File: src/rtl/cpu_run_monitor.sv
// cpu_run_monitor: sequences the core reset, enforces a run-cycle budget and
// classifies the run (pass / fail signature, stall, timeout) from the core's
// debug bus. A restart pulse re-runs the whole sequence without a global reset.
`timescale 1ns/1ps
module cpu_run_monitor #(
    parameter int unsigned        DBG_W        = 32,
    parameter int unsigned        CNT_W        = 32,
    parameter int unsigned        RST_CYCLES   = 10,
    parameter int unsigned        MAX_CYCLES   = 1000000,
    parameter logic [DBG_W-1:0]   PASS_SIG     = 32'h600DC0DE,
    parameter logic [DBG_W-1:0]   FAIL_SIG     = 32'hBADC0DE0,
    parameter int unsigned        STALL_CYCLES = 0,
    parameter bit                 HALT_ON_DONE = 1'b0
) (
    input  logic             clk,
    input  logic             rst_n,
    input  logic             restart,
    input  logic [DBG_W-1:0] dbg_out,
    output logic             cpu_rst_n,
    output logic             done,
    output logic             pass,
    output logic             fail,
    output logic             timeout,
    output logic             stall,
    output logic [CNT_W-1:0] cycle_cnt,
    output logic [2:0]       state
);

    localparam int unsigned HOLD_W   = (RST_CYCLES > 1) ? $clog2(RST_CYCLES) : 1;
    localparam bit          STALL_EN = (STALL_CYCLES != 0);

    // Parameter sanity: bad configurations must not elaborate.
    if (PASS_SIG == FAIL_SIG) begin : g_err_sig
        $error("cpu_run_monitor: PASS_SIG must differ from FAIL_SIG");
    end
    if (RST_CYCLES == 0) begin : g_err_rst
        $error("cpu_run_monitor: RST_CYCLES must be at least 1");
    end
    if (CNT_W < 64 && ((64'(MAX_CYCLES) >> CNT_W) != 64'd0)) begin : g_err_max
        $error("cpu_run_monitor: MAX_CYCLES does not fit in CNT_W bits");
    end

    typedef enum logic [2:0] {
        ST_HOLD    = 3'd0,
        ST_RUN     = 3'd1,
        ST_PASS    = 3'd2,
        ST_FAIL    = 3'd3,
        ST_STALL   = 3'd4,
        ST_TIMEOUT = 3'd5
    } state_t;

    state_t             r_state;
    logic [HOLD_W-1:0]  r_hold_cnt;
    logic [CNT_W-1:0]   r_cycle_cnt;
    logic [CNT_W-1:0]   r_stall_cnt;
    logic [DBG_W-1:0]   r_dbg_q;
    logic               r_cpu_rst_n;
    logic               r_done;
    logic               r_pass;
    logic               r_fail;
    logic               r_timeout;
    logic               r_stall;

    state_t             w_state_nxt;
    logic [HOLD_W-1:0]  w_hold_nxt;
    logic [CNT_W-1:0]   w_cycle_nxt;
    logic [CNT_W-1:0]   w_stall_cnt_nxt;
    logic [DBG_W-1:0]   w_dbg_nxt;
    logic               w_cpu_rst_n_nxt;
    logic               w_done_nxt;
    logic               w_pass_nxt;
    logic               w_fail_nxt;
    logic               w_timeout_nxt;
    logic               w_stall_nxt;
    logic               w_unchanged;
    logic               w_terminal;

    // Next-state and next-output logic; restart overrides every state.
    always_comb begin
        w_state_nxt     = r_state;
        w_hold_nxt      = r_hold_cnt;
        w_cycle_nxt     = r_cycle_cnt;
        w_stall_cnt_nxt = r_stall_cnt;
        w_dbg_nxt       = r_dbg_q;
        w_cpu_rst_n_nxt = r_cpu_rst_n;
        w_done_nxt      = r_done;
        w_pass_nxt      = r_pass;
        w_fail_nxt      = r_fail;
        w_timeout_nxt   = r_timeout;
        w_stall_nxt     = r_stall;
        w_terminal      = 1'b0;
        // The first RUN cycle has no meaningful previous sample.
        w_unchanged     = (r_cycle_cnt != {CNT_W{1'b0}}) && (dbg_out == r_dbg_q);

        if (restart) begin
            w_state_nxt     = ST_HOLD;
            w_hold_nxt      = {HOLD_W{1'b0}};
            w_cycle_nxt     = {CNT_W{1'b0}};
            w_stall_cnt_nxt = {CNT_W{1'b0}};
            w_dbg_nxt       = {DBG_W{1'b0}};
            w_cpu_rst_n_nxt = 1'b0;
            w_done_nxt      = 1'b0;
            w_pass_nxt      = 1'b0;
            w_fail_nxt      = 1'b0;
            w_timeout_nxt   = 1'b0;
            w_stall_nxt     = 1'b0;
        end else begin
            case (r_state)
                ST_HOLD: begin
                    w_cpu_rst_n_nxt = 1'b0;
                    if (r_hold_cnt == HOLD_W'(RST_CYCLES - 1)) begin
                        w_state_nxt     = ST_RUN;
                        w_cpu_rst_n_nxt = 1'b1;
                    end else begin
                        w_hold_nxt = r_hold_cnt + HOLD_W'(1);
                    end
                end
                ST_RUN: begin
                    w_cycle_nxt = r_cycle_cnt + CNT_W'(1);
                    w_dbg_nxt   = dbg_out;
                    if (STALL_EN && w_unchanged) begin
                        w_stall_cnt_nxt = r_stall_cnt + CNT_W'(1);
                    end else begin
                        w_stall_cnt_nxt = {CNT_W{1'b0}};
                    end
                    if (dbg_out == FAIL_SIG) begin
                        w_state_nxt = ST_FAIL;
                        w_fail_nxt  = 1'b1;
                        w_terminal  = 1'b1;
                    end else if (dbg_out == PASS_SIG) begin
                        w_state_nxt = ST_PASS;
                        w_pass_nxt  = 1'b1;
                        w_terminal  = 1'b1;
                    end else if (STALL_EN && w_unchanged &&
                                 (r_stall_cnt == CNT_W'(STALL_CYCLES - 1))) begin
                        w_state_nxt = ST_STALL;
                        w_fail_nxt  = 1'b1;
                        w_stall_nxt = 1'b1;
                        w_terminal  = 1'b1;
                    end else if (r_cycle_cnt == CNT_W'(MAX_CYCLES - 1)) begin
                        w_state_nxt   = ST_TIMEOUT;
                        w_timeout_nxt = 1'b1;
                        w_terminal    = 1'b1;
                    end else begin
                        w_terminal = 1'b0;
                    end
                    if (w_terminal) begin
                        w_done_nxt = 1'b1;
                        if (HALT_ON_DONE) begin
                            w_cpu_rst_n_nxt = 1'b0;
                        end else begin
                            w_cpu_rst_n_nxt = r_cpu_rst_n;
                        end
                    end else begin
                        w_done_nxt = r_done;
                    end
                end
                ST_PASS, ST_FAIL, ST_STALL, ST_TIMEOUT: begin
                    // Sticky: everything frozen until restart or rst_n.
                    w_state_nxt = r_state;
                end
                default: begin
                    w_state_nxt     = ST_HOLD;
                    w_hold_nxt      = {HOLD_W{1'b0}};
                    w_cpu_rst_n_nxt = 1'b0;
                end
            endcase
        end
    end

    // State and output registers.
    always_ff @(posedge clk or negedge rst_n) begin
        if (!rst_n) begin
            r_state     <= ST_HOLD;
            r_hold_cnt  <= {HOLD_W{1'b0}};
            r_cycle_cnt <= {CNT_W{1'b0}};
            r_stall_cnt <= {CNT_W{1'b0}};
            r_dbg_q     <= {DBG_W{1'b0}};
            r_cpu_rst_n <= 1'b0;
            r_done      <= 1'b0;
            r_pass      <= 1'b0;
            r_fail      <= 1'b0;
            r_timeout   <= 1'b0;
            r_stall     <= 1'b0;
        end else begin
            r_state     <= w_state_nxt;
            r_hold_cnt  <= w_hold_nxt;
            r_cycle_cnt <= w_cycle_nxt;
            r_stall_cnt <= w_stall_cnt_nxt;
            r_dbg_q     <= w_dbg_nxt;
            r_cpu_rst_n <= w_cpu_rst_n_nxt;
            r_done      <= w_done_nxt;
            r_pass      <= w_pass_nxt;
            r_fail      <= w_fail_nxt;
            r_timeout   <= w_timeout_nxt;
            r_stall     <= w_stall_nxt;
        end
    end

    assign cpu_rst_n = r_cpu_rst_n;
    assign done      = r_done;
    assign pass      = r_pass;
    assign fail      = r_fail;
    assign timeout   = r_timeout;
    assign stall     = r_stall;
    assign cycle_cnt = r_cycle_cnt;
    assign state     = r_state;

endmodule

File: config.mk
export PLATFORM = asap7
export DESIGN_NAME = cpu_run_monitor
export DESIGN_NICKNAME = d
export VERILOG_FILES = /design/src/rtl/cpu_run_monitor.sv
export SDC_FILE = /design/constraint.sdc
export NUM_CORES = 1
export LEC_CHECK = 0
export BUFFER_PORTS_ARGS = -buffer_cell BUFx2_ASAP7_75t_R
export CORE_MARGIN = 0.5
export CORE_UTILIZATION = 51
export CORNER = BC
export DETAILED_ROUTE_END_ITERATION = 7
export HOLD_SLACK_MARGIN = 8.0
export PLACE_DENSITY = 0.77
export SYNTH_ARGS = -nofsm -noshare
export SYNTH_HDL_FRONTEND = slang
export SYNTH_SLANG_ARGS = --single-unit
File: constraint.sdc
# times in ps, capacitances in fF
create_clock -name clk -period 380 [get_ports clk]
set_input_delay 19 -clock clk [delete_from_list [all_inputs] [get_ports clk]]
set_output_delay 19 -clock clk [all_outputs]
set_load 5 [all_outputs]
==> results of run 1 <==
[flip-flops by register name (all words and copies together), names as in the netlist]
signal and cells:
cpu_rst_n 1, cycle_cnt 32, done 1, fail 1
pass 1, r_hold_cnt 4, state 3, timeout 1
[per-stage QoR]
step	cells	power (mW)	worst slack (ps)	util
5_1_grt	488	0.272	114	0.648
3_5_place_dp	477	0.173	125	0.636
4_1_cts	488	0.264	120	0.648
3_3_place_gp	477	0.173	127	0.636
2_1_floorplan	351	0.156	136	-
6_report	488	0.265	119	0.648
[cell usage after synthesis]
library cell / instances / area share
OR3x1: 23 / 0.050
OR4x1: 28 / 0.071
INVx1: 58 / 0.063
AND2x2: 20 / 0.043
NOR2x1: 8 / 0.017
OR2x2: 4 / 0.0087
AO32x1: 1 / 0.0029
BUFx2: 11 / 0.020
OA21x2: 9 / 0.023
XNOR2x1: 6 / 0.026
XNOR2x2: 14 / 0.056
AO21x1: 6 / 0.013
OAI21x1: 8 / 0.023
OA22x2: 1 / 0.0036
BUFx3: 2 / 0.0043
OR5x1: 11 / 0.032
TIEHIx1: 1 / 0.0011
OR4x2: 1 / 0.0029
AND2x4: 1 / 0.0036
OA211x2: 2 / 0.0058
OR5x2: 2 / 0.0065
OR3x4: 2 / 0.0065
OAI22x1: 1 / 0.0036
NAND2x1: 14 / 0.030
AND3x1: 13 / 0.028
TIELOx1: 1 / 0.0011
AO22x1: 1 / 0.0032
DFFASRHQNx1: 44 / 0.41
AND5x1: 1 / 0.0029
AOI21x1: 2 / 0.0058
AND4x1: 12 / 0.030
[timing repair]
| item | 4_1_cts | 5_1_grt |
|---|---|---|
| endpoints found under the hold margin | 35 | 0 |
| hold buffers | 3 | 0 |
| resized for setup | 0 | 0 |
| setup buffers | 0 | 0 |
[routing by layer]
layer	GRT usage	part of all wire	vias to the layer above
M1	-	-	1225
M4	0.0211	0.095	52
M7	0	0	-
M3	0.213	0.50	251
M6	0	0	0
M2	0.250	0.36	1695
M5	0.0331	0.044	0
[kinds of logic (layout without fill, tap and decap cells)]
group	after synthesis	after routing	share of synthesized area
XOR/XNOR	20	20	0.0816
AND/OR/NAND/NOR	140	140	0.333
other	2	45	0.00217
AO/OA/AOI/OAI	31	31	0.0837
flip-flops	44	44	0.413
buffers and inverters	71	144	0.0870
[path summary, 6_finish.rpt]
check	from	end	cells after the start
setup / recovery	cycle_cnt[1]	cycle_cnt[18]	6
hold / removal	rst_n	cycle_cnt[28]	2
setup reg to reg	cycle_cnt[1]	cycle_cnt[18]	6
hold reg to reg	r_hold_cnt[3]	r_hold_cnt[3]	1
max in group asynchronous	rst_n	cycle_cnt[18]	2
min in group clk	restart	cycle_cnt[17]	4
[report_power, final]
group | total (mW) | internal (mW) | switching (mW)
clock | 0.0941 | 0.0349 | 0.0592
combinational | 0.0598 | 0.0239 | 0.0358
sequential | 0.111 | 0.104 | 0.00693
[worst max-delay path, stage by stage (launching register included)]
cell and delay [ps]:
DFFASRHQNx1 55, OR4x1 36, OR3x1 40, OR5x1 55, OR3x1 27, XNOR2x2 21, AND2x2 14
[final cells by class]
class	instances	share of cell area
Sequential cell	44	0.336
Multi-Input combinational cell	191	0.406
Tap cell	64	0.0376
Inverter	58	0.0512
Timing Repair Buffer	78	0.115
Tie cell	45	0.0397
Clock buffer	7	0.0124
Clock inverter	1	0.00176
==> impl_metrics.yaml, run 1 <==
clocking:
  cts.sinks: 44
  tritoncts: "built"
  clk_latency_ps: 41
  cts_buffers: 5
  ctsHtreeMaxLevel: 2
  clk_path_buf_depth: 2
  root_buffer: "BUFx2"
  clkTransAtPathRegs_ps: 31
sta:
  setup_tns_ps: 0
  tightest_slew_ps: 150
  finalCritPeriodShare: 0.688
  final-hold-violation-count: 0
  max_freq_mhz: 3820
  relSlewSlack: 0.532
  hold_ws_ps: 9.50
  rsz0062_at_grt: "false"
  setup_viol: 0
  maxSlewViolCount: 0
  fin_worst_skew_ps: 5.24
  post-route-min-period_ps: 261
run:
  maxCapViolCount: 0
setup_path:
  rrSetupSlack_ps: 119
  cp_max_fo: 8
  critPathKind: "reg2reg"
  worstSetupEndpointType: "register"
  cp-start-kind: "register"
  crit_required_ps: 409
  cp_data_arrival_time_ps: 291
routing:
  wl_m2_um: 295
  drc_errors: 0
  num_vias: 3223
  dr.pass1.iters: 3
  dr.first_iter.drc_count: 40
  via_per_inst: 6.60
  final_antenna_net_count: 0
  m4_length_um: 77
  wirelength_um: 812
  wl_m3_um: 402
  wl_per_cell_um: 1.66
floorplanning:
  pin_count: 76
  start_util: 0.528
  core-area_um2: 76.5
  die-area_um2: 98.0
  die_h_um: 9.90
  std_cell_rows: 32
  dieWidth_um: 9.90
logic_synthesis:
  synth_area_um2: 40.4
  ys_ff_latch: 44
  synth_cell_types: 31
  ys_seq_area_frac: 0.413
  ys_warn_count: 1
  syn_area_per_cell_um2: 0.131
  netlist_instances: 308
global_routing:
  grt_usage: 0.105
  grt_pass1_wl_mm: 1.37
  grt_overflow: 0
  grt_pass1_vias: 3137
  grt_start_max_net_pins: 45
outcome:
  status: "finished, final reports clean"
finish:
  final_common_cell: "BUFx2"
  seqCellArea_um2: 16.7
  syn2layout_area_growth_pct: 22.7
  nFillCells: 453
  num-nets-final: 458
  mostFrequentLayoutCells: "BUFx2 (83), INVx1 (58), DFFASRHQNx1 (44), TIEHIx1 (44), OR4x1 (28)"
  layout-drive-gt1-share: 0.335
  multiInputGateArea_um2: 20.1
  n_antenna_cell: 0
  final_cell_area_um2: 49.6
min_path:
  hp-class: "in2async"
place:
  place_congestion: 0.525
  hpwl_um: 624
  io_buffers: 74
  place_area_um2: 48.7
power:
  ir_drop_uv: 1920
  power_density_nw_per_um2: 5340
  leakage_nw: 24.9
(Power assumes the default switching activity.)
==> inputs of run 2 (changes only) <==
- clock period: 380 -> 270 ps (I/O delays scaled with it)
==> run 2 against run 1 <==
  * Critical path depth is the same
  * Clock skew fell by 1.2 ps
  * Non-clock buffer count grew 13
  * Largest cell class unchanged
==> impl_metrics.yaml, run 2 (same netlist as run 1, synthesis figures left out) <==
finish:
  largest_reg_flops: 32
  multiInputGateArea_um2: 20.1
  fin_util: 0.663
  final_common_cell: "BUFx2"
  final_cell_area_um2: 50.7
  num-nets-final: 471
  seqCellArea_um2: 16.7
  layout-drive-gt1-share: 0.355
  mostFrequentLayoutCells: "BUFx2 (85), INVx1 (58), DFFASRHQNx1 (44), TIEHIx1 (44), OR4x1 (28)"
  syn2layout_area_growth_pct: 25.6
  nFillCells: 437
  fin_cells: 501
  n_antenna_cell: 0
clocking:
  root_buffer: "BUFx2"
  ctsHtreeMaxLevel: 2
  cts.sinks: 44
  cts_buffers: 5
  clk_path_buf_depth: 2
  clkTransAtPathRegs_ps: 30
  tritoncts: "built"
  clk_latency_ps: 41
place:
  pre_cts_ws_ps: 21.8
  place_area_um2: 49.6
  post-place-cells: 488
  io_buffers: 74
  place_congestion: 0.529
  hpwl_um: 639
setup_path:
  r2r_cells: 6
  rr_startpoint: "cycle_cnt[3]"
  crit_required_ps: 298
  r2r-end: "cycle_cnt[29]"
  rrSetupSlack_ps: 15
  critPathKind: "reg2reg"
  cp-endpoint: "cycle_cnt[29]"
  cp_max_fo: 6
  cp-start-kind: "register"
  worstSetupEndpointType: "register"
  cp_data_arrival_time_ps: 283
  worstSetupStartpoint: "cycle_cnt[3]"
routing:
  dr.pass1.iters: 4
  dr.first_iter.drc_count: 47
  wirelength_um: 818
  num_vias: 3301
  drc_errors: 0
  final_antenna_net_count: 0
  via_per_inst: 6.59
  wl_per_cell_um: 1.63
power:
  ir_drop_uv: 2790
  power_density_nw_per_um2: 7570
  leakage_nw: 26.6
  finalPower_uw: 384
sta:
  fin_worst_skew_ps: 4.04
  tightest_slew_ps: 142
  setup_ws_ps: 15.2
  relSlewSlack: 0.557
  setup_viol: 0
  final-hold-violation-count: 0
  finalCritPeriodShare: 0.944
  max_freq_mhz: 3930
  rsz0062_at_grt: "false"
  setup_tns_ps: 0
  post-route-min-period_ps: 255
  hold_ws_ps: 6.71
  maxSlewViolCount: 0
floorplanning:
  start_util: 0.528
  core-area_um2: 76.5
  die-area_um2: 98.0
  dieWidth_um: 9.90
  pin_count: 76
  std_cell_rows: 32
  die_h_um: 9.90
global_routing:
  grt_overflow: 0
  grt_usage: 0.105
  grt_pass1_wl_mm: 1.35
  grt_start_max_net_pins: 45
  grt_pass1_vias: 3167
min_path:
  hp-class: "in2async"
outcome:
  status: "finished, final reports clean"
run:
  maxCapViolCount: 0
run 2: report_power, final:
group	switching (mW)	total (mW)	internal [mW]
clock	0.0815	0.139	0.0572
combinational	0.0550	0.0925	0.0375
sequential	0.00650	0.153	0.146
run 2: routing by layer:
metal,vias to the layer above,track usage,wire length [µm]
M7,-,0,0
M6,0,0,0
M5,0,0.0349,38
M4,61,0.0278,84
M3,259,0.205,404
M2,1730,0.249,290
M1,1251,-,-
run 2: cell type report:
cell class                 instances  share of cell area
clock buffer                       7              0.0132
clock inverter                     1             0.00144
inverter                          58              0.0500
multi-input combinational        191               0.397
sequential                        44               0.329
tap                               64              0.0368
tie                               45              0.0388
timing repair buffer              91               0.134
run 2: how the worst min path moves through the flow:
stage / slack [ps] / cells after the start / start / endpoint
2_1_floorplan: -3 / 0 / rst_n / cpu_rst_n
3_3_place_gp: 29 / 2 / restart / cycle_cnt[17]
3_5_place_dp: 29 / 2 / restart / cycle_cnt[17]
4_1_cts: 8 / 4 / restart / cycle_cnt[15]
5_1_grt: 10 / 2 / rst_n / cycle_cnt[23]
6_report: 7 / 2 / rst_n / cycle_cnt[27]
run 2: critical path, cell delays in order, from the launching register on:
cell and delay [ps]:
DFFASRHQNx1 53, OR4x1 35, OR5x2 48, OR4x2 40, OR5x1 38, XNOR2x1 12
AND2x4 15
run 2: repair_timing:
| item | in CTS | in global routing |
|---|---|---|
| setup buffers | 0 | 0 |
| endpoints found under the hold margin | 47 | 2 |
| gates resized for setup | 0 | 0 |
| hold buffers | 4 | 1 |
